==> src/rtl/alu_fault_pipe_if.sv <==
// Operand/result handshake and fault-config bundle for alu_fault_pipe.
// master drives operands and config, slave is the ALU pipe.
interface alu_fault_pipe_if #(
  parameter int WIDTH = 8,
  parameter int CNT_W = 16
);
  localparam int BW = $clog2(WIDTH);

  logic             in_valid;
  logic             in_ready;
  logic [WIDTH-1:0] A;
  logic [WIDTH-1:0] B;
  logic [2:0]       opcode;
  logic             cfg_we;
  logic [1:0]       cfg_mode;
  logic [BW-1:0]    cfg_bit;
  logic [7:0]       cfg_opmask;
  logic             out_valid;
  logic             out_ready;
  logic [WIDTH-1:0] result;
  logic             zero_flag;
  logic             carry_flag;
  logic             fault_hit;
  logic [CNT_W-1:0] fault_count;

  modport master (
    output in_valid, A, B, opcode,
    output cfg_we, cfg_mode, cfg_bit, cfg_opmask,
    output out_ready,
    input  in_ready, out_valid, result,
    input  zero_flag, carry_flag, fault_hit,
    input  fault_count
  );

  modport slave (
    input  in_valid, A, B, opcode,
    input  cfg_we, cfg_mode, cfg_bit, cfg_opmask,
    input  out_ready,
    output in_ready, out_valid, result,
    output zero_flag, carry_flag, fault_hit,
    output fault_count
  );
endinterface

==> src/rtl/alu_fault_pipe.sv <==
// Two-stage ALU pipe with programmable result-bit fault injection.
// ALU_FAULT_CNT_EN builds the saturating fault-hit counter.
module alu_fault_pipe #(
  parameter int WIDTH = 8,
  parameter int CNT_W = 16
) (
  input  logic                clk,
  input  logic                rst,
  alu_fault_pipe_if.slave     bus
);
  localparam int BW = $clog2(WIDTH);

  typedef struct packed {
    logic [1:0]    mode;
    logic [BW-1:0] bit_idx;
    logic [7:0]    mask;
  } cfg_t;

  typedef struct packed {
    logic [WIDTH-1:0] a;
    logic [WIDTH-1:0] b;
    logic [2:0]       op;
    cfg_t             cfg;
  } s1_t;

  cfg_t cfg;
  s1_t  s1;
  logic s1_valid;
  logic s2_valid;
  logic s1_ready;
  logic s2_ready;

  logic [WIDTH-1:0] s2_res;
  logic             s2_zero;
  logic             s2_carry;
  logic             s2_hit;

  logic [WIDTH:0]   gold;
  logic [WIDTH-1:0] fmask;
  logic [WIDTH-1:0] fres;
  logic             f_en;

  assign s2_ready = !s2_valid || bus.out_ready;
  assign s1_ready = !s1_valid || s2_ready;

  always_comb begin
    gold = '0;
    case (s1.op)
      3'b000: gold = {1'b0, s1.a} + {1'b0, s1.b};
      3'b001: gold = {s1.a < s1.b, s1.a - s1.b};
      3'b010: gold = {1'b0, s1.a & s1.b};
      3'b011: gold = {1'b0, s1.a | s1.b};
      3'b100: gold = {1'b0, s1.a ^ s1.b};
      3'b101: gold = {{WIDTH{1'b0}}, s1.a == s1.b};
      3'b110: gold = {{WIDTH{1'b0}}, s1.a < s1.b};
      default: gold = '0;
    endcase
  end

  // An out-of-range bit index matches no position, leaving fmask empty.
  always_comb begin
    fmask = '0;
    for (int i = 0; i < WIDTH; i++)
      fmask[i] = (s1.cfg.bit_idx == BW'(i));
  end

  assign f_en = (s1.cfg.mode != 2'b00) && s1.cfg.mask[s1.op];

  always_comb begin
    fres = gold[WIDTH-1:0];
    if (f_en) begin
      unique case (1'b1)
        (s1.cfg.mode == 2'b01): fres = gold[WIDTH-1:0] ^ fmask;
        (s1.cfg.mode == 2'b10): fres = gold[WIDTH-1:0] & ~fmask;
        default:                fres = gold[WIDTH-1:0] | fmask;
      endcase
    end
  end

  always_ff @(posedge clk) begin
    if (rst) begin
      cfg      <= '0;
      s1       <= '0;
      s1_valid <= 1'b0;
      s2_valid <= 1'b0;
      s2_res   <= '0;
      s2_zero  <= 1'b0;
      s2_carry <= 1'b0;
      s2_hit   <= 1'b0;
    end else begin
      if (bus.cfg_we)
        cfg <= '{mode:    bus.cfg_mode,
                 bit_idx: bus.cfg_bit,
                 mask:    bus.cfg_opmask};
      if (s1_ready) begin
        s1_valid <= bus.in_valid;
        if (bus.in_valid)
          s1 <= '{a: bus.A, b: bus.B,
                  op: bus.opcode, cfg: cfg};
      end
      if (s2_ready) begin
        s2_valid <= s1_valid;
        if (s1_valid) begin
          s2_res   <= fres;
          s2_zero  <= (fres == '0);
          s2_carry <= gold[WIDTH];
          s2_hit   <= (fres != gold[WIDTH-1:0]);
        end
      end
    end
  end

  assign bus.in_ready   = s1_ready;
  assign bus.out_valid  = s2_valid;
  assign bus.result     = s2_res;
  assign bus.zero_flag  = s2_zero;
  assign bus.carry_flag = s2_carry;
  assign bus.fault_hit  = s2_hit;

`ifdef ALU_FAULT_CNT_EN
  logic [CNT_W-1:0] cnt;

  always_ff @(posedge clk) begin
    if (rst)
      cnt <= '0;
    else if (s2_valid && bus.out_ready && s2_hit && !(&cnt))
      cnt <= cnt + 1'b1;
  end

  assign bus.fault_count = cnt;
`else
  assign bus.fault_count = {CNT_W{1'b0}};
`endif

endmodule
==> src/flat_wrapper.sv <==
// flat-port wrapper written by rule: the top's interface ports become plain ports
module alu_fault_pipe_flat 
#(
  parameter int WIDTH = 8,
  parameter int CNT_W = 16
)
  (clk, rst, bus_in_valid, bus_A, bus_B, bus_opcode, bus_cfg_we, bus_cfg_mode, bus_cfg_bit, bus_cfg_opmask, bus_out_ready, bus_in_ready, bus_out_valid, bus_result, bus_zero_flag, bus_carry_flag, bus_fault_hit, bus_fault_count);
  alu_fault_pipe_if #(.WIDTH(WIDTH), .CNT_W(CNT_W)) bus_i ();
  input  logic clk;
  input  logic rst;
  input wire logic [$bits(bus_i.in_valid)-1:0] bus_in_valid;
  input wire logic [$bits(bus_i.A)-1:0] bus_A;
  input wire logic [$bits(bus_i.B)-1:0] bus_B;
  input wire logic [$bits(bus_i.opcode)-1:0] bus_opcode;
  input wire logic [$bits(bus_i.cfg_we)-1:0] bus_cfg_we;
  input wire logic [$bits(bus_i.cfg_mode)-1:0] bus_cfg_mode;
  input wire logic [$bits(bus_i.cfg_bit)-1:0] bus_cfg_bit;
  input wire logic [$bits(bus_i.cfg_opmask)-1:0] bus_cfg_opmask;
  input wire logic [$bits(bus_i.out_ready)-1:0] bus_out_ready;
  output wire logic [$bits(bus_i.in_ready)-1:0] bus_in_ready;
  output wire logic [$bits(bus_i.out_valid)-1:0] bus_out_valid;
  output wire logic [$bits(bus_i.result)-1:0] bus_result;
  output wire logic [$bits(bus_i.zero_flag)-1:0] bus_zero_flag;
  output wire logic [$bits(bus_i.carry_flag)-1:0] bus_carry_flag;
  output wire logic [$bits(bus_i.fault_hit)-1:0] bus_fault_hit;
  output wire logic [$bits(bus_i.fault_count)-1:0] bus_fault_count;
  assign bus_i.in_valid = bus_in_valid;
  assign bus_i.A = bus_A;
  assign bus_i.B = bus_B;
  assign bus_i.opcode = bus_opcode;
  assign bus_i.cfg_we = bus_cfg_we;
  assign bus_i.cfg_mode = bus_cfg_mode;
  assign bus_i.cfg_bit = bus_cfg_bit;
  assign bus_i.cfg_opmask = bus_cfg_opmask;
  assign bus_i.out_ready = bus_out_ready;
  assign bus_in_ready = bus_i.in_ready;
  assign bus_out_valid = bus_i.out_valid;
  assign bus_result = bus_i.result;
  assign bus_zero_flag = bus_i.zero_flag;
  assign bus_carry_flag = bus_i.carry_flag;
  assign bus_fault_hit = bus_i.fault_hit;
  assign bus_fault_count = bus_i.fault_count;
  alu_fault_pipe #(.WIDTH(WIDTH), .CNT_W(CNT_W)) u_core (.clk(clk), .rst(rst), .bus(bus_i));
endmodule
==> config.mk <==
export PLATFORM = asap7
export DESIGN_NAME = alu_fault_pipe_flat
export DESIGN_NICKNAME = d
export VERILOG_FILES = /design/src/rtl/alu_fault_pipe_if.sv /design/src/rtl/alu_fault_pipe.sv /design/src/flat_wrapper.sv
export SDC_FILE = /design/constraint.sdc
export NUM_CORES = 1
export LEC_CHECK = 0
export BUFFER_PORTS_ARGS = -buffer_cell BUFx4_ASAP7_75t_R
export CAP_MARGIN = 10
export CORE_UTILIZATION = 45
export CORNER = BC
export CTS_CLUSTER_SIZE = 24
export DETAILED_ROUTE_END_ITERATION = 8
export GPL_ROUTABILITY_DRIVEN = 1
export PLACE_DENSITY_LB_ADDON = 0.12
export SETUP_SLACK_MARGIN = 15.0
export SYNTH_ARGS = -nofsm -noshare
export SYNTH_HDL_FRONTEND = slang
export SYNTH_SLANG_ARGS = --single-unit
==> constraint.sdc <==
# times in ps, capacitances in fF
create_clock -name clk -period 450 [get_ports clk]
set_input_delay 45 -clock clk [delete_from_list [all_inputs] [get_ports clk]]
set_output_delay 45 -clock clk [all_outputs]
set_load 10 [all_outputs]
==> asap7_excerpts/config.mk <==
# From asap7/config.mk (excerpt)
# The design's config.mk overrides what is set with ?=.
export DONT_USE_CELLS          = *x1p*_ASAP7* *xp*_ASAP7*
export DONT_USE_CELLS          += SDF* ICG*
export PLACE_DENSITY ?= 0.60
export MIN_ROUTING_LAYER       ?= M2
export MIN_CLK_ROUTING_LAYER   ?= M4
export MAX_ROUTING_LAYER       ?= M7
==> asap7_excerpts/tech.lef <==
# From asap7/lef/asap7_tech_1x_201209.lef (excerpt)
LAYER M1
  TYPE ROUTING ;
  DIRECTION VERTICAL ;
  PITCH 0.036 ;
  WIDTH 0.018 ;
END M1
LAYER M2
  TYPE ROUTING ;
  DIRECTION HORIZONTAL ;
  WIDTH 0.018 ;
  PITCH 0.045 0.036 ;
END M2
LAYER M3
  TYPE ROUTING ;
  DIRECTION VERTICAL ;
  PITCH 0.036 ;
  WIDTH 0.018 ;
END M3
LAYER M4
  TYPE ROUTING ;
  DIRECTION HORIZONTAL ;
  PITCH 0.048 ;
  WIDTH 0.024 ;
END M4
LAYER M5
  TYPE ROUTING ;
  DIRECTION VERTICAL ;
  PITCH 0.048 ;
  WIDTH 0.024 ;
END M5
LAYER M6
  TYPE ROUTING ;
  DIRECTION HORIZONTAL ;
  PITCH 0.064 ;
  WIDTH 0.032 ;
END M6
LAYER M7
  TYPE ROUTING ;
  DIRECTION VERTICAL ;
  PITCH 0.064 ;
  WIDTH 0.032 ;
  TYPE ROUTING ;
  DIRECTION VERTICAL ;
END M7
# From asap7/lef/asap7sc7p5t_28_R_1x_220121a.lef (excerpt)
SITE asap7sc7p5t
  CLASS CORE ;
  SIZE 0.054 BY 0.270 ;
END asap7sc7p5t
==> asap7_excerpts/setRC.tcl <==
# From asap7/setRC.tcl (excerpt)
# Resistance in kohm and capacitance in fF, per um of wire. Final timing uses extracted values instead.
set_layer_rc -layer M2 -resistance 4.62311E-02 -capacitance 1.84542E-01
set_layer_rc -layer M3 -resistance 3.63251E-02 -capacitance 1.53955E-01
set_layer_rc -layer M4 -resistance 2.03083E-02 -capacitance 1.89434E-01
set_layer_rc -layer M5 -resistance 1.93005E-02 -capacitance 1.71593E-01
set_layer_rc -layer M6 -resistance 1.18619E-02 -capacitance 1.76146E-01
set_layer_rc -layer M7 -resistance 1.25311E-02 -capacitance 1.47030E-01
set_wire_rc -signal -resistance 3.23151E-02 -capacitance 1.73323E-01
set_wire_rc -clock -resistance 5.13971E-02 -capacitance 1.44549E-01
==> asap7_excerpts/cells.lib <==
/* Parts of the Liberty data used for synthesis and timing (excerpt, values as in the source). It
   holds, for a selection of cell families, the type with the most instances after synthesis of run
   1. It also covers part of the worst setup path after synthesis of run 1. Some of that path's arcs
   have their delay table, in full. Further tables are examples, with their first few index points
   only. All files have the units and conditions of the first. Everything else is left out. */
/* asap7/lib/NLDM/asap7sc7p5t_INVBUF_RVT_FF_nldm_220122.lib.gz */
library (asap7sc7p5t_INVBUF_RVT_FF_nldm_211120) {
  delay_model : table_lookup;
  capacitive_load_unit (1,ff);
  leakage_power_unit : "1pW";
  time_unit : "1ps";
  voltage_unit : "1V";
  input_threshold_pct_fall : 50;
  input_threshold_pct_rise : 50;
  nom_temperature : 0;
  nom_voltage : 0.77;
  output_threshold_pct_fall : 50;
  output_threshold_pct_rise : 50;
  slew_lower_threshold_pct_fall : 10;
  slew_lower_threshold_pct_rise : 10;
  slew_upper_threshold_pct_fall : 90;
  slew_upper_threshold_pct_rise : 90;
  operating_conditions (PVT_0P77V_0C) {
    process : 1;
    temperature : 0;
    voltage : 0.77;
  }
  lu_table_template (delay_template_7x7_x1) {
    variable_1 : input_net_transition;
    variable_2 : total_output_net_capacitance;
  }
  cell (INVx1_ASAP7_75t_R) {
    area : 0.04374;
    leakage_power () {
      value : 32.6162;
    }
    pin (Y) {
      direction : output;
      function : "!A";
      timing () {
        related_pin : "A";
        timing_sense : negative_unate;
        timing_type : combinational;
        cell_fall (delay_template_7x7_x1) {
          index_1 ("5, 10, 20, 40, 80, 160, 320");
          index_2 ("0.72, 1.44, 2.88, 5.76, 11.52, 23.04, 46.08");
          values ( \
            "4.69356, 6.37879, 9.72935, 16.3992, 29.7051, 56.2699, 109.458", \
            "5.91043, 7.93671, 11.3697, 17.9746, 31.2557, 57.8164, 110.967", \
            "7.4414, 10.1602, 14.3589, 21.2492, 34.4354, 61.0358, 114.182", \
            "9.35102, 13.0167, 18.6943, 27.2499, 40.9069, 67.4718, 120.526", \
            "11.6061, 16.525, 24.021, 35.6269, 53.035, 80.1167, 133.667", \
            "14.0438, 20.6049, 30.6629, 45.8437, 69.4384, 104.651, 159.314", \
            "15.9662, 24.7547, 38.2493, 58.9832, 90.5531, 137.12, 207.424" \
          );
        }
      }
    }
    pin (A) {
      direction : input;
      capacitance : 0.683716;
    }
  }
}
/* asap7/lib/NLDM/asap7sc7p5t_OA_RVT_FF_nldm_211120.lib.gz */
library (asap7sc7p5t_OA_RVT_FF_nldm_211120) {
  cell (OA211x2_ASAP7_75t_R) {
    area : 0.11664;
    leakage_power () {
      value : 109.87;
    }
    pin (Y) {
      direction : output;
      function : "(A1 * B * C) + (A2 * B * C)";
    }
    pin (A1) {
      direction : input;
      capacitance : 0.541166;
    }
    pin (A2) {
      direction : input;
      capacitance : 0.570419;
    }
    pin (B) {
      direction : input;
      capacitance : 0.437017;
    }
    pin (C) {
      direction : input;
      capacitance : 0.447261;
    }
  }
}
/* asap7/lib/NLDM/asap7sc7p5t_SIMPLE_RVT_FF_nldm_211120.lib.gz */
library (asap7sc7p5t_SIMPLE_RVT_FF_nldm_250407) {
  lu_table_template (delay_template_7x7) {
    variable_1 : input_net_transition;
    variable_2 : total_output_net_capacitance;
  }
  cell (NAND2x1_ASAP7_75t_R) {
    area : 0.08748;
    cell_leakage_power : 73.0228;
    leakage_power () {
      value : 73.0228;
    }
    pin (Y) {
      direction : output;
      function : "(!A) + (!B)";
      timing () {
        related_pin : "B";
        timing_sense : negative_unate;
        timing_type : combinational;
        cell_rise (delay_template_7x7) {
          index_1 ("5, 10, 20, 40, 80, 160, 320");
          index_2 ("0.72, 1.44, 2.88, 5.76, 11.52, 23.04, 46.08");
          values ( \
            "6.22961, 8.31209, 12.2772, 19.9626, 35.14, 65.3641, 125.764", \
            "7.80387, 9.91639, 13.8902, 21.6295, 36.8554, 67.1283, 127.512", \
            "10.0462, 12.84, 17.2648, 25.0184, 40.2995, 70.6058, 131.058", \
            "13.3297, 16.99, 22.7989, 31.8865, 47.2529, 77.6117, 138.115", \
            "18.2496, 23.0692, 30.6842, 42.7136, 61.0688, 91.7357, 152.261", \
            "25.8527, 32.0535, 42.1948, 58.0262, 82.2779, 119.461, 180.477", \
            "38.1517, 46.3585, 59.5284, 80.5217, 112.785, 161.697, 236.168" \
          );
        }
      }
    }
    pin (A) {
      direction : input;
      capacitance : 1.07898;
    }
    pin (B) {
      direction : input;
      capacitance : 1.08055;
    }
  }
}
/* asap7/lib/NLDM/asap7sc7p5t_SEQ_RVT_FF_nldm_220123.lib */
library (asap7sc7p5t_SEQ_RVT_FF_nldm_220123) {
  lu_table_template (delay_template_7x7) {
    variable_1 : input_net_transition;
    variable_2 : total_output_net_capacitance;
  }
  power_lut_template (passive_power_template_7x1) {
    variable_1 : input_transition_time;
  }
  cell (DFFHQNx1_ASAP7_75t_R) {
    area : 0.2916;
    leakage_power () {
      value : 150.698;
    }
    pin (QN) {
      direction : output;
      function : "IQN";
      timing () {
        related_pin : "CLK";
        timing_sense : non_unate;
        timing_type : rising_edge;
        cell_rise (delay_template_7x7) {
          index_1 ("5, 10, 20, 40, 80, 160, 320");
          index_2 ("0.72, 1.44, 2.88, 5.76, 11.52, 23.04, 46.08");
          values ( \
            "33.7549, 37.0862, 42.5329, 51.6495, 67.6078, 98.0141, 158.312", \
            "35.3278, 38.6193, 44.0722, 53.2093, 69.1807, 99.5755, 159.863", \
            "37.8917, 41.225, 46.6707, 55.7888, 71.7458, 102.15, 162.447", \
            "41.5975, 44.9369, 50.3807, 59.4977, 75.4545, 105.863, 166.15", \
            "46.4214, 49.7606, 55.2055, 64.3239, 80.2705, 110.691, 170.977", \
            "52.6827, 56.0193, 61.4665, 70.5944, 86.5556, 116.977, 177.287", \
            "60.1412, 63.481, 68.9239, 78.0464, 94.0076, 124.42, 184.711" \
          );
        }
      }
    }
    pin (CLK) {
      direction : input;
      capacitance : 0.52201;
      internal_power () {
        when : "(!D * !QN)";
        fall_power (passive_power_template_7x1) {
          index_1 ("5, 10, 20");
          values ( \
            "0.729938, 0.724046, 0.718802" \
          );
        }
      }
    }
    pin (D) {
      direction : input;
      capacitance : 0.62135;
    }
    ff (IQN,IQNN) {
      clocked_on : "CLK";
      next_state : "!D";
    }
  }
}
==> After elaboration in Yosys (flattened, before gate mapping) <==
Cells that the tools add are included.
{ "op_classes": {"n_mux": 5, "reduce_logical": 11, "magnitude_cmp": 2, "n_eq_ne": 17, "n_bitwise": 7, "addsub": 2} }
{ "op_table": {"columns": ["cell", "count"], "rows": [
  ["$pmux W9 S7", 1],
  ["$eq A3 B3 Y1 const B", 7],
  ["$and A8 B8 Y8", 2],
  ["$or A8 B8 Y8", 2],
  ["$pmux W8 S2", 1],
  ["$xor A8 B8 Y8", 2],
  ["$eq A3 B2 Y1 const B", 4],
  ["$add A8 B8 Y9", 1],
  ["$eq A8 B8 Y1", 1],
  ["$logic_not A8 Y1", 1],
  ["$lt A8 B8 Y1", 1],
  ["$mux W8", 1],
  ["$ne A8 B8 Y1", 1],
  ["$not A8 Y8", 1],
  ["$sub A8 B8 Y8", 1],
  ["$eq A3 B1 Y1 const B", 2],
  ["$logic_not A3 Y1", 2],
  ["$lt A3 B4 Y1 const B", 1],
  ["$reduce_and A2 Y1", 2],
  ["$bmux W1 S3", 1],
  ["$eq A2 B1 Y1 const B", 1],
  ["$eq A2 B2 Y1 const B", 1],
  ["$logic_not A1 Y1", 2],
  ["$logic_or A1 B1 Y1", 2],
  ["3 further kinds", 3]
]} }
{ "totals": {"elab_cells": 59, "out_inout_bits": 29, "ff_bits": 58} }

==> Logic depth before layout (Yosys ltp) <==
Gate-level depths: netlist of run 1.
{ "logic_depth": {"word_depth": 6, "ltp_mapped": 13} }

==> Worst setup path before layout of run 1 <==
Ideal clock, no wire load.
{ "synth_path": {"path_kind": "flip-flop to flip-flop", "start": "reg u_core.s1[17] (netlist bit)", "end": "reg u_core.s2_zero (netlist: u_core.bus.zero_flag)", "setup_time_ps": 15.4, "path_buffers": 0, "slack_ps": 113.2, "t_required_ps": 434.6, "arrival_ps": 321.4, "path_stages_with_launch": 13, "period_less_slack_ps": 336.8, "path_cell_list": "DFFHQNx1 > INVx1 > FAx1 > INVx1 > FAx1 > NAND2x1 > OA211x2 > AO221x1 > AO21x1 > AO21x1 > AND5x2 > AND5x1 > AO32x2"} }
{ "synth_between": {"elab_chain_len": 6, "elab_cells_between_ends": 14, "cone_classes": "add/sub (2); order compare (1); eq/ne (1); mux (3); bitwise (6); reduce/logical (1)"} }
{ "synth_lines": {"columns": ["item", "line_no", "rtl"], "rows": [
  ["start, declared", "alu_fault_pipe.sv:27", "s1_t s1;"],
  ["start signal, assigned", "alu_fault_pipe.sv:98", "s1 <= '{a: bus.A, b: bus.B,"],
  ["$sub A8 B8 Y8, or another cell as far along", "alu_fault_pipe.sv:50", "3'b001: gold = {s1.a < s1.b, s1.a - s1.b};"],
  ["$pmux W9 S7 *", "alu_fault_pipe.sv:48", "case (s1.op)"],
  ["$or A8 B8 Y8, or another cell as far along", "alu_fault_pipe.sv:75", "default: fres = gold[WIDTH-1:0] | fmask;"],
  ["$pmux W8 S2", "alu_fault_pipe.sv:72", "unique case (1'b1)"],
  ["$mux W8 *", "alu_fault_pipe.sv:71", "if (f_en) begin"],
  ["$logic_not A8 Y1 *", "alu_fault_pipe.sv:105", "s2_zero <= (fres == '0);"],
  ["end signal, assigned", "alu_fault_pipe.sv:105", null],
  ["end, declared", "alu_fault_pipe.sv:34", "logic s2_zero;"]
]} }
Mark *: on every way between the ends. The rest lies on a longest branch, timed or not.
A chain may end at the register's enable or synchronous reset.

==> Final worst setup path of run 1 <==
Same ends and word-level chain as after synthesis.

==> Cells and area after synthesis of run 1, for the excerpt's cell types <==
{ "synth_cells_by_type": {"columns": ["cell", "count", "total_area_um2"], "rows": [
  ["OA211x2", 61, 7.115],
  ["DFFHQNx1", 58, 16.913],
  ["INVx1", 57, 2.493],
  ["NAND2x1", 50, 4.374],
  ["other types (43)", 283, 30.181],
  ["all cells", 509, 61.076]
]} }

==> Cell delays on the worst setup path before layout of run 1 <==
Ideal clock, no wire load.
{ "synth_path_start": {"path_kind": "flip-flop to flip-flop", "launch_clock_arrival_ps": 0.0} }
{ "synth_arcs": {"columns": ["cell", "arc", "edge_in_out", "input_slew_ps", "fanout", "load_fF", "cell_delay_ps"], "rows": [
  ["DFFHQNx1", "CLK to QN", "rise to rise", 0.0, 5, 4.63, 46.5],
  ["INVx1", "A to Y", "rise to fall", 35.7, 3, 5.12, 24.1],
  ["FAx1", "B to CON", "fall to rise", 31.7, 2, 1.76, 28.3],
  ["INVx1", "A to Y", "rise to fall", 38.7, 1, 2.04, 15.2],
  ["FAx1", "A to CON", "fall to rise", 18.7, 3, 2.41, 26.4],
  ["FAx1", "CON to SN", "rise to fall", 43.2, 1, 1.08, 16.2],
  ["NAND2x1", "B to Y", "fall to rise", 25.4, 1, 0.44, 9.7],
  ["OA211x2", "B to Y", "rise to rise", 11.6, 1, 0.53, 19.5],
  ["AO221x1", "C to Y", "rise to rise", 7.6, 4, 3.78, 23.0],
  ["AO21x1", "A2 to Y", "rise to rise", 27.0, 1, 0.63, 16.6],
  ["AO21x1", "A2 to Y", "rise to rise", 7.8, 2, 2.10, 17.3],
  ["AND5x2", "E to Y", "rise to rise", 15.6, 1, 0.56, 29.2],
  ["AND5x1", "E to Y", "rise to rise", 10.2, 1, 0.44, 29.2],
  ["AO32x2", "B2 to Y", "rise to rise", 10.8, 1, 0.62, 20.1]
]} }
{ "synth_path_end": {"arrival_ps": 321.4, "t_required_ps": 434.6, "slack_ps": 113.2} }

==> results of run 1 <==
==> cells in the mapped netlist (all sizes together) (3+ instances only) <==
cell type,count,area share [%]
INV,63,4.8
OA211,61,12
DFFHQN,58,28
BUF,50,6.7
NAND2,50,7.2
AO21,43,6.2
AND2,29,4.3
AND3,18,2.6
MAJ,15,3.2
NOR2,13,1.9
OR3,11,1.6
AOI21,9,1.7
XNOR2,8,2.1
AO221,7,1.7
OA21,7,1.2
OR2,7,1.1
AND4,6,1.0
AO22,6,1.3
AOI211,6,1.7
AO32,5,0.98
OAI21,5,0.95
AOI22,4,0.95
NOR3,4,1.1
OR4,4,0.67
FA,3,1.0
OA31,3,1.1
XOR2,3,0.79
==> sequential cells by signal, summed over array words and instances, names as in the netlist <==
name	cells
u_core.bus.carry_flag	1
u_core.bus.fault_hit	1
u_core.bus.out_valid	1
u_core.bus.result	8
u_core.bus.zero_flag	1
u_core.cfg	13
u_core.s1	32
u_core.s1_valid	1
==> cell type report <==
type,count,area (sq um)
fillers,727,64.78
multi-input cells,337,37.06
flip-flops and latches,58,16.91
repair buffers,51,5.176
inverters,63,2.945
well taps,84,2.449
clock buffers,13,1.385
tie cells,16,0.6998
clock inverters,3,0.2479
==> cells by family (layout without fill, tap and decap cells) <==
logic type               count (synthesis)  in the layout
adder cells (fa/ha/maj)                 18             18
other                                    1             16
AO/OA/AOI/OAI                          160            160
AND/OR/NAND/NOR                        148            148
XOR/XNOR                                11             11
buffers and inverters                  113            130
flip-flops                              58             58
==> metrics by stage <==
| stage | power, mW | cell area, sq um | utilization, % | setup slack (ps) | cells |
|---|---|---|---|---|---|
| 5_1_grt | 0.6027 | 66.88 | 50.80 | 87.20 | 625 |
| 2_1_floorplan | 0.4147 | 61.73 | - | 113.2 | 524 |
| 3_5_place_dp | 0.4379 | 65.25 | 49.56 | 95.23 | 609 |
| 6_report | 0.5836 | 66.88 | 50.80 | 98.61 | 625 |
| 4_1_cts | 0.5862 | 66.88 | 50.80 | 98.92 | 625 |
| 3_3_place_gp | 0.4368 | 65.25 | 49.56 | 100.9 | 609 |
==> critical path, stage by stage (launching register included) <==
cell      delay [ps]
DFFHQNx1          52
INVx1             26
FAx1              30
INVx1             15
FAx1              45
NAND2x1           11
OA211x2           22
AO221x1           25
AO21x1            17
AO21x1            18
AND5x2            30
AND5x1            30
AO32x2            20
==> final timing paths <==
path | start | end | slack, ps
worst max-delay path | u_core.s1[17] | u_core.bus.zero_flag | 99
worst min-delay path | rst | u_core.s1_valid | 11
worst max register to register | u_core.s1[17] | u_core.bus.zero_flag | 99
worst min register to register | u_core.bus.carry_flag | u_core.bus.carry_flag | 41
==> layer usage <==
metal | share of wire (%) | wire length (microns) | vias up | GRT usage [%]
M1 | - | - | 1801 | -
M2 | 41 | 498 | 2417 | 18.93
M3 | 47 | 573 | 187 | 16.25
M4 | 7.5 | 91 | 51 | 2.646
M5 | 4.4 | 54 | 0 | 3.268
M6 | 0 | 0 | 0 | 0
M7 | 0 | 0 | - | 0
==> power by group through the flow <==
stage / clock network [mW] / registers, mW / logic [mW]
finish: 0.152 / 0.230 / 0.202
global route: 0.161 / 0.231 / 0.210
CTS: 0.154 / 0.230 / 0.202
detailed placement: 0 / 0.236 / 0.202
global placement: 0 / 0.236 / 0.201
floorplan: 0 / 0.226 / 0.189
==> flow_summary.yaml, run 1 <==
pwr:
  netSwitchingFraction_pct: 35.18
  p_leak_nw: 41.43
  p_int_mw: 0.3782
  seqPwrFrac_pct: 39.4
  power.density_nw_per_um2: 8726
  comb_power_share_pct: 34.6
  switchingPower_mw: 0.2053
  pwr-share-clk_pct: 26.0
  ir_drop_mv: 2.886
layout:
  antennaDiodeCount: 0
  area_growth_pct: 9.500
  final_common_cell: "OA211x2"
  final_layout_size_suffix_gt1_share_pct: 39.00
  layout_common_cells: "61 x OA211x2, 58 x BUFx4, 58 x DFFHQNx1, 57 x INVx1, 50 x NAND2x1"
  nets: 576
logic_synthesis:
  synth_fa_ha_area_share_pct: 4.225
  ys.warnings.count: 1
  synthDistinctLibCells: 47
  postSynthCellCount: 509
  synth-compound-area-share_pct: 30.60
  synth_comb_area_leader: "compound AO/OA/AOI/OAI gates"
  ys_ff_latch: 58
  synth-simple-area-share_pct: 22.96
  synth_ff_type: "DFFHQNx1"
  synth_xor_xnor_area_share_pct: 2.889
  netlist_area_sq_um: 61.08
  avgSynthCellArea_sq_um: 0.1200
  yosysSeqAreaShare_pct: 27.69
  async_reset_ff_share_pct: 0
die:
  die_area_sq_um: 186.3
  initial_core_util_pct: 46.39
  rows: 42
  die_h_microns: 13.65
  core_area_sq_um: 131.7
  pin_count: 66
  die_width_microns: 13.65
placement:
  gp_congestion: 0.5965
  portBuffers: 49
  dp_hpwl_microns: 941.4
run_status:
  outcome: "complete, no violations"
setup_path:
  crit_fanout: 5
  cp-end-kind: "register"
  cp.arrival_ps: 390
  cp_data_required_time_ps: 489
  crit_path_start_kind: "register"
  worstSetupPathType: "reg2reg"
  reg2reg_depth: 12
clocking:
  clkLatencyLatePin_ps: 47
  cts_hold_buf: 0
  clk_pin_slew_ps: 16
  clock_sinks: 58
  cts_tree: "built"
  numCtsBuffers: 9
  h-tree-depth: 3
  cts_setup_buffers: 0
  postCtsResizedCells: 0
  cts-root-buf: "BUFx4"
  max-clock-path-buffers: 2
detailed_routing:
  dr.first_iter.drc_count: 96
  firstDrtPassIters: 4
  drtAntennaViolNets: 0
  vias: 4456
  avgViaCountPerCell: 7.130
  drcViolationCount: 0
  wl_per_cell_microns: 1.949
  routed_wl_mm: 1.218
sta:
  rsz0062_at_grt: "no"
  slew_violations: 0
  post-route-period-util_pct: 78.09
  finalSetupViolCount: 0
  maxSlewHeadroom_pct: 33.31
  period_minus_slack_ps: 351.4
  holdWs_ps: 11.43
  fin_setup_tns_ps: 0
  hold_viol_final: 0
  fmax_ghz: 2.846
  clock_skew_ps: 2.775
  worst_pin_slew_ps: 213.4
grt:
  overflow: 0
  grt_pass1_vias: 4297
  track_usage_pct: 8.413
  grt_max_degree: 40
  grt_pass1_wl_mm: 1.993
worst_hold_path:
  holdPathStages: 2
  hold_path.class: "in2reg"
flow_run:
  cap_violations: 0
No activity file was read; power rests on OpenSTA's default activity.
==> inputs of run 2 (changes only) <==
clock period = 365 ps   (was 450 ps; I/O delays follow)
==> flow_summary.yaml, run 2 (same netlist as run 1, synthesis figures left out) <==
setup_path:
  crit_fanout: 4
  crit_path_start_kind: "register"
  cp_data_required_time_ps: 404
  reg2reg_depth: 12
  cp-end-kind: "register"
  cp.arrival_ps: 375
  worstSetupPathType: "reg2reg"
placement:
  portBuffers: 49
  dp_hpwl_microns: 956.7
  gp_congestion: 0.5866
sta:
  period_minus_slack_ps: 336.0
  finalSetupViolCount: 0
  rsz0062_at_grt: "no"
  maxSlewHeadroom_pct: 53.63
  fmax_ghz: 2.976
  fin_setup_tns_ps: 0
  slew_violations: 0
  worst_pin_slew_ps: 148.4
  hold_viol_final: 0
  post-route-period-util_pct: 92.05
  clock_skew_ps: 2.545
layout:
  seqCellArea_sq_um: 16.91
  nFillCells: 755
  final_common_cell: "OA211x2"
  nets: 585
  area_growth_pct: 11.34
  largest_reg_flops: 32
  antennaDiodeCount: 0
  fin_util_pct: 51.65
  final_layout_size_suffix_gt1_share_pct: 40.00
  top_register: "u_core.s1"
  multi_input_comb_area_sq_um: 37.06
  layout_common_cells: "61 x OA211x2, 58 x BUFx4, 58 x DFFHQNx1, 57 x INVx1, 50 x NAND2x1"
clocking:
  cts_tree: "built"
  max-clock-path-buffers: 2
  h-tree-depth: 3
  cts-root-buf: "BUFx4"
  clk_pin_slew_ps: 16
  cts_setup_buffers: 0
  postCtsResizedCells: 0
  numCtsBuffers: 9
  clkLatencyLatePin_ps: 47
  cts_hold_buf: 0
  clock_sinks: 58
grt:
  grt_pass1_wl_mm: 1.985
  overflow: 0
  grt_max_degree: 47
  grt_pass1_vias: 4252
  track_usage_pct: 8.497
run_status:
  outcome: "complete, no violations"
flow_run:
  cap_violations: 0
detailed_routing:
  wl_per_cell_microns: 1.942
  avgViaCountPerCell: 7.121
  vias: 4515
  routed_wl_mm: 1.231
  drcViolationCount: 0
  firstDrtPassIters: 4
  drtAntennaViolNets: 0
  dr.first_iter.drc_count: 96
die:
  die_h_microns: 13.65
  die_area_sq_um: 186.3
  die_width_microns: 13.65
  core_area_sq_um: 131.7
  pin_count: 66
  rows: 42
  initial_core_util_pct: 46.39
pwr:
  ir_drop_mv: 3.490
  p_leak_nw: 42.65
  power.density_nw_per_um2: 11130
worst_hold_path:
  hold_path.class: "in2reg"
  holdPathStages: 2
-- run 2: cell type report --
type | count | share of cell area [%]
multi-input cells | 337 | 54.50
flip-flops and latches | 58 | 24.87
repair buffers | 60 | 8.748
inverters | 63 | 4.331
well taps | 84 | 3.602
clock buffers | 14 | 2.659
tie cells | 16 | 1.029
clock inverters | 2 | 0.2573
-- run 2: per-stage QoR --
stage	setup WS (ps)	cells	total power, mW	hold WS [ps]	area [sq um]
2_1_floorplan	28.23	524	0.5113	39.06	61.73
3_3_place_gp	32.08	617	0.5407	40.54	65.95
3_5_place_dp	26.37	617	0.5422	40.33	65.95
4_1_cts	29.75	633	0.7611	0.5471	67.93
5_1_grt	20.04	634	0.7813	10.28	68.00
6_report	29.01	634	0.7570	13.51	68.00
-- run 2: metal layers --
metal	wire length [microns]	global-route usage, %
M2	491	18.52
M3	577	16.61
M4	96	2.602
M5	62	3.816
M6	4	0
M7	0	0
-- run 2: critical path, cell delays in order (launching register included) --
cell and delay (ps):
DFFHQNx1 49, NOR2x1 20, FAx1 25, INVx1 15, FAx1 47, NAND2x1 11, OA211x2 20, AO221x1 24
AO21x1 17, AO21x1 19, AND5x2 30, AND5x1 29, AO32x2 20
-- run 2: final timing paths --
check                              from  slack, ps                    end
hold / removal        bus_cfg_opmask[6]         14          u_core.cfg[6]
hold reg to reg   u_core.bus.carry_flag         41  u_core.bus.carry_flag
setup / recovery          u_core.s1[16]         29   u_core.bus.zero_flag
setup reg to reg          u_core.s1[16]         29   u_core.bus.zero_flag
-- run 2: where the power goes --
part	switching [mW]	leakage [nW]	internal (mW)	total [mW]
combinational	0.136	31.7	0.120	0.256
sequential	0.0200	9.33	0.259	0.279
clock	0.0951	1.63	0.127	0.222
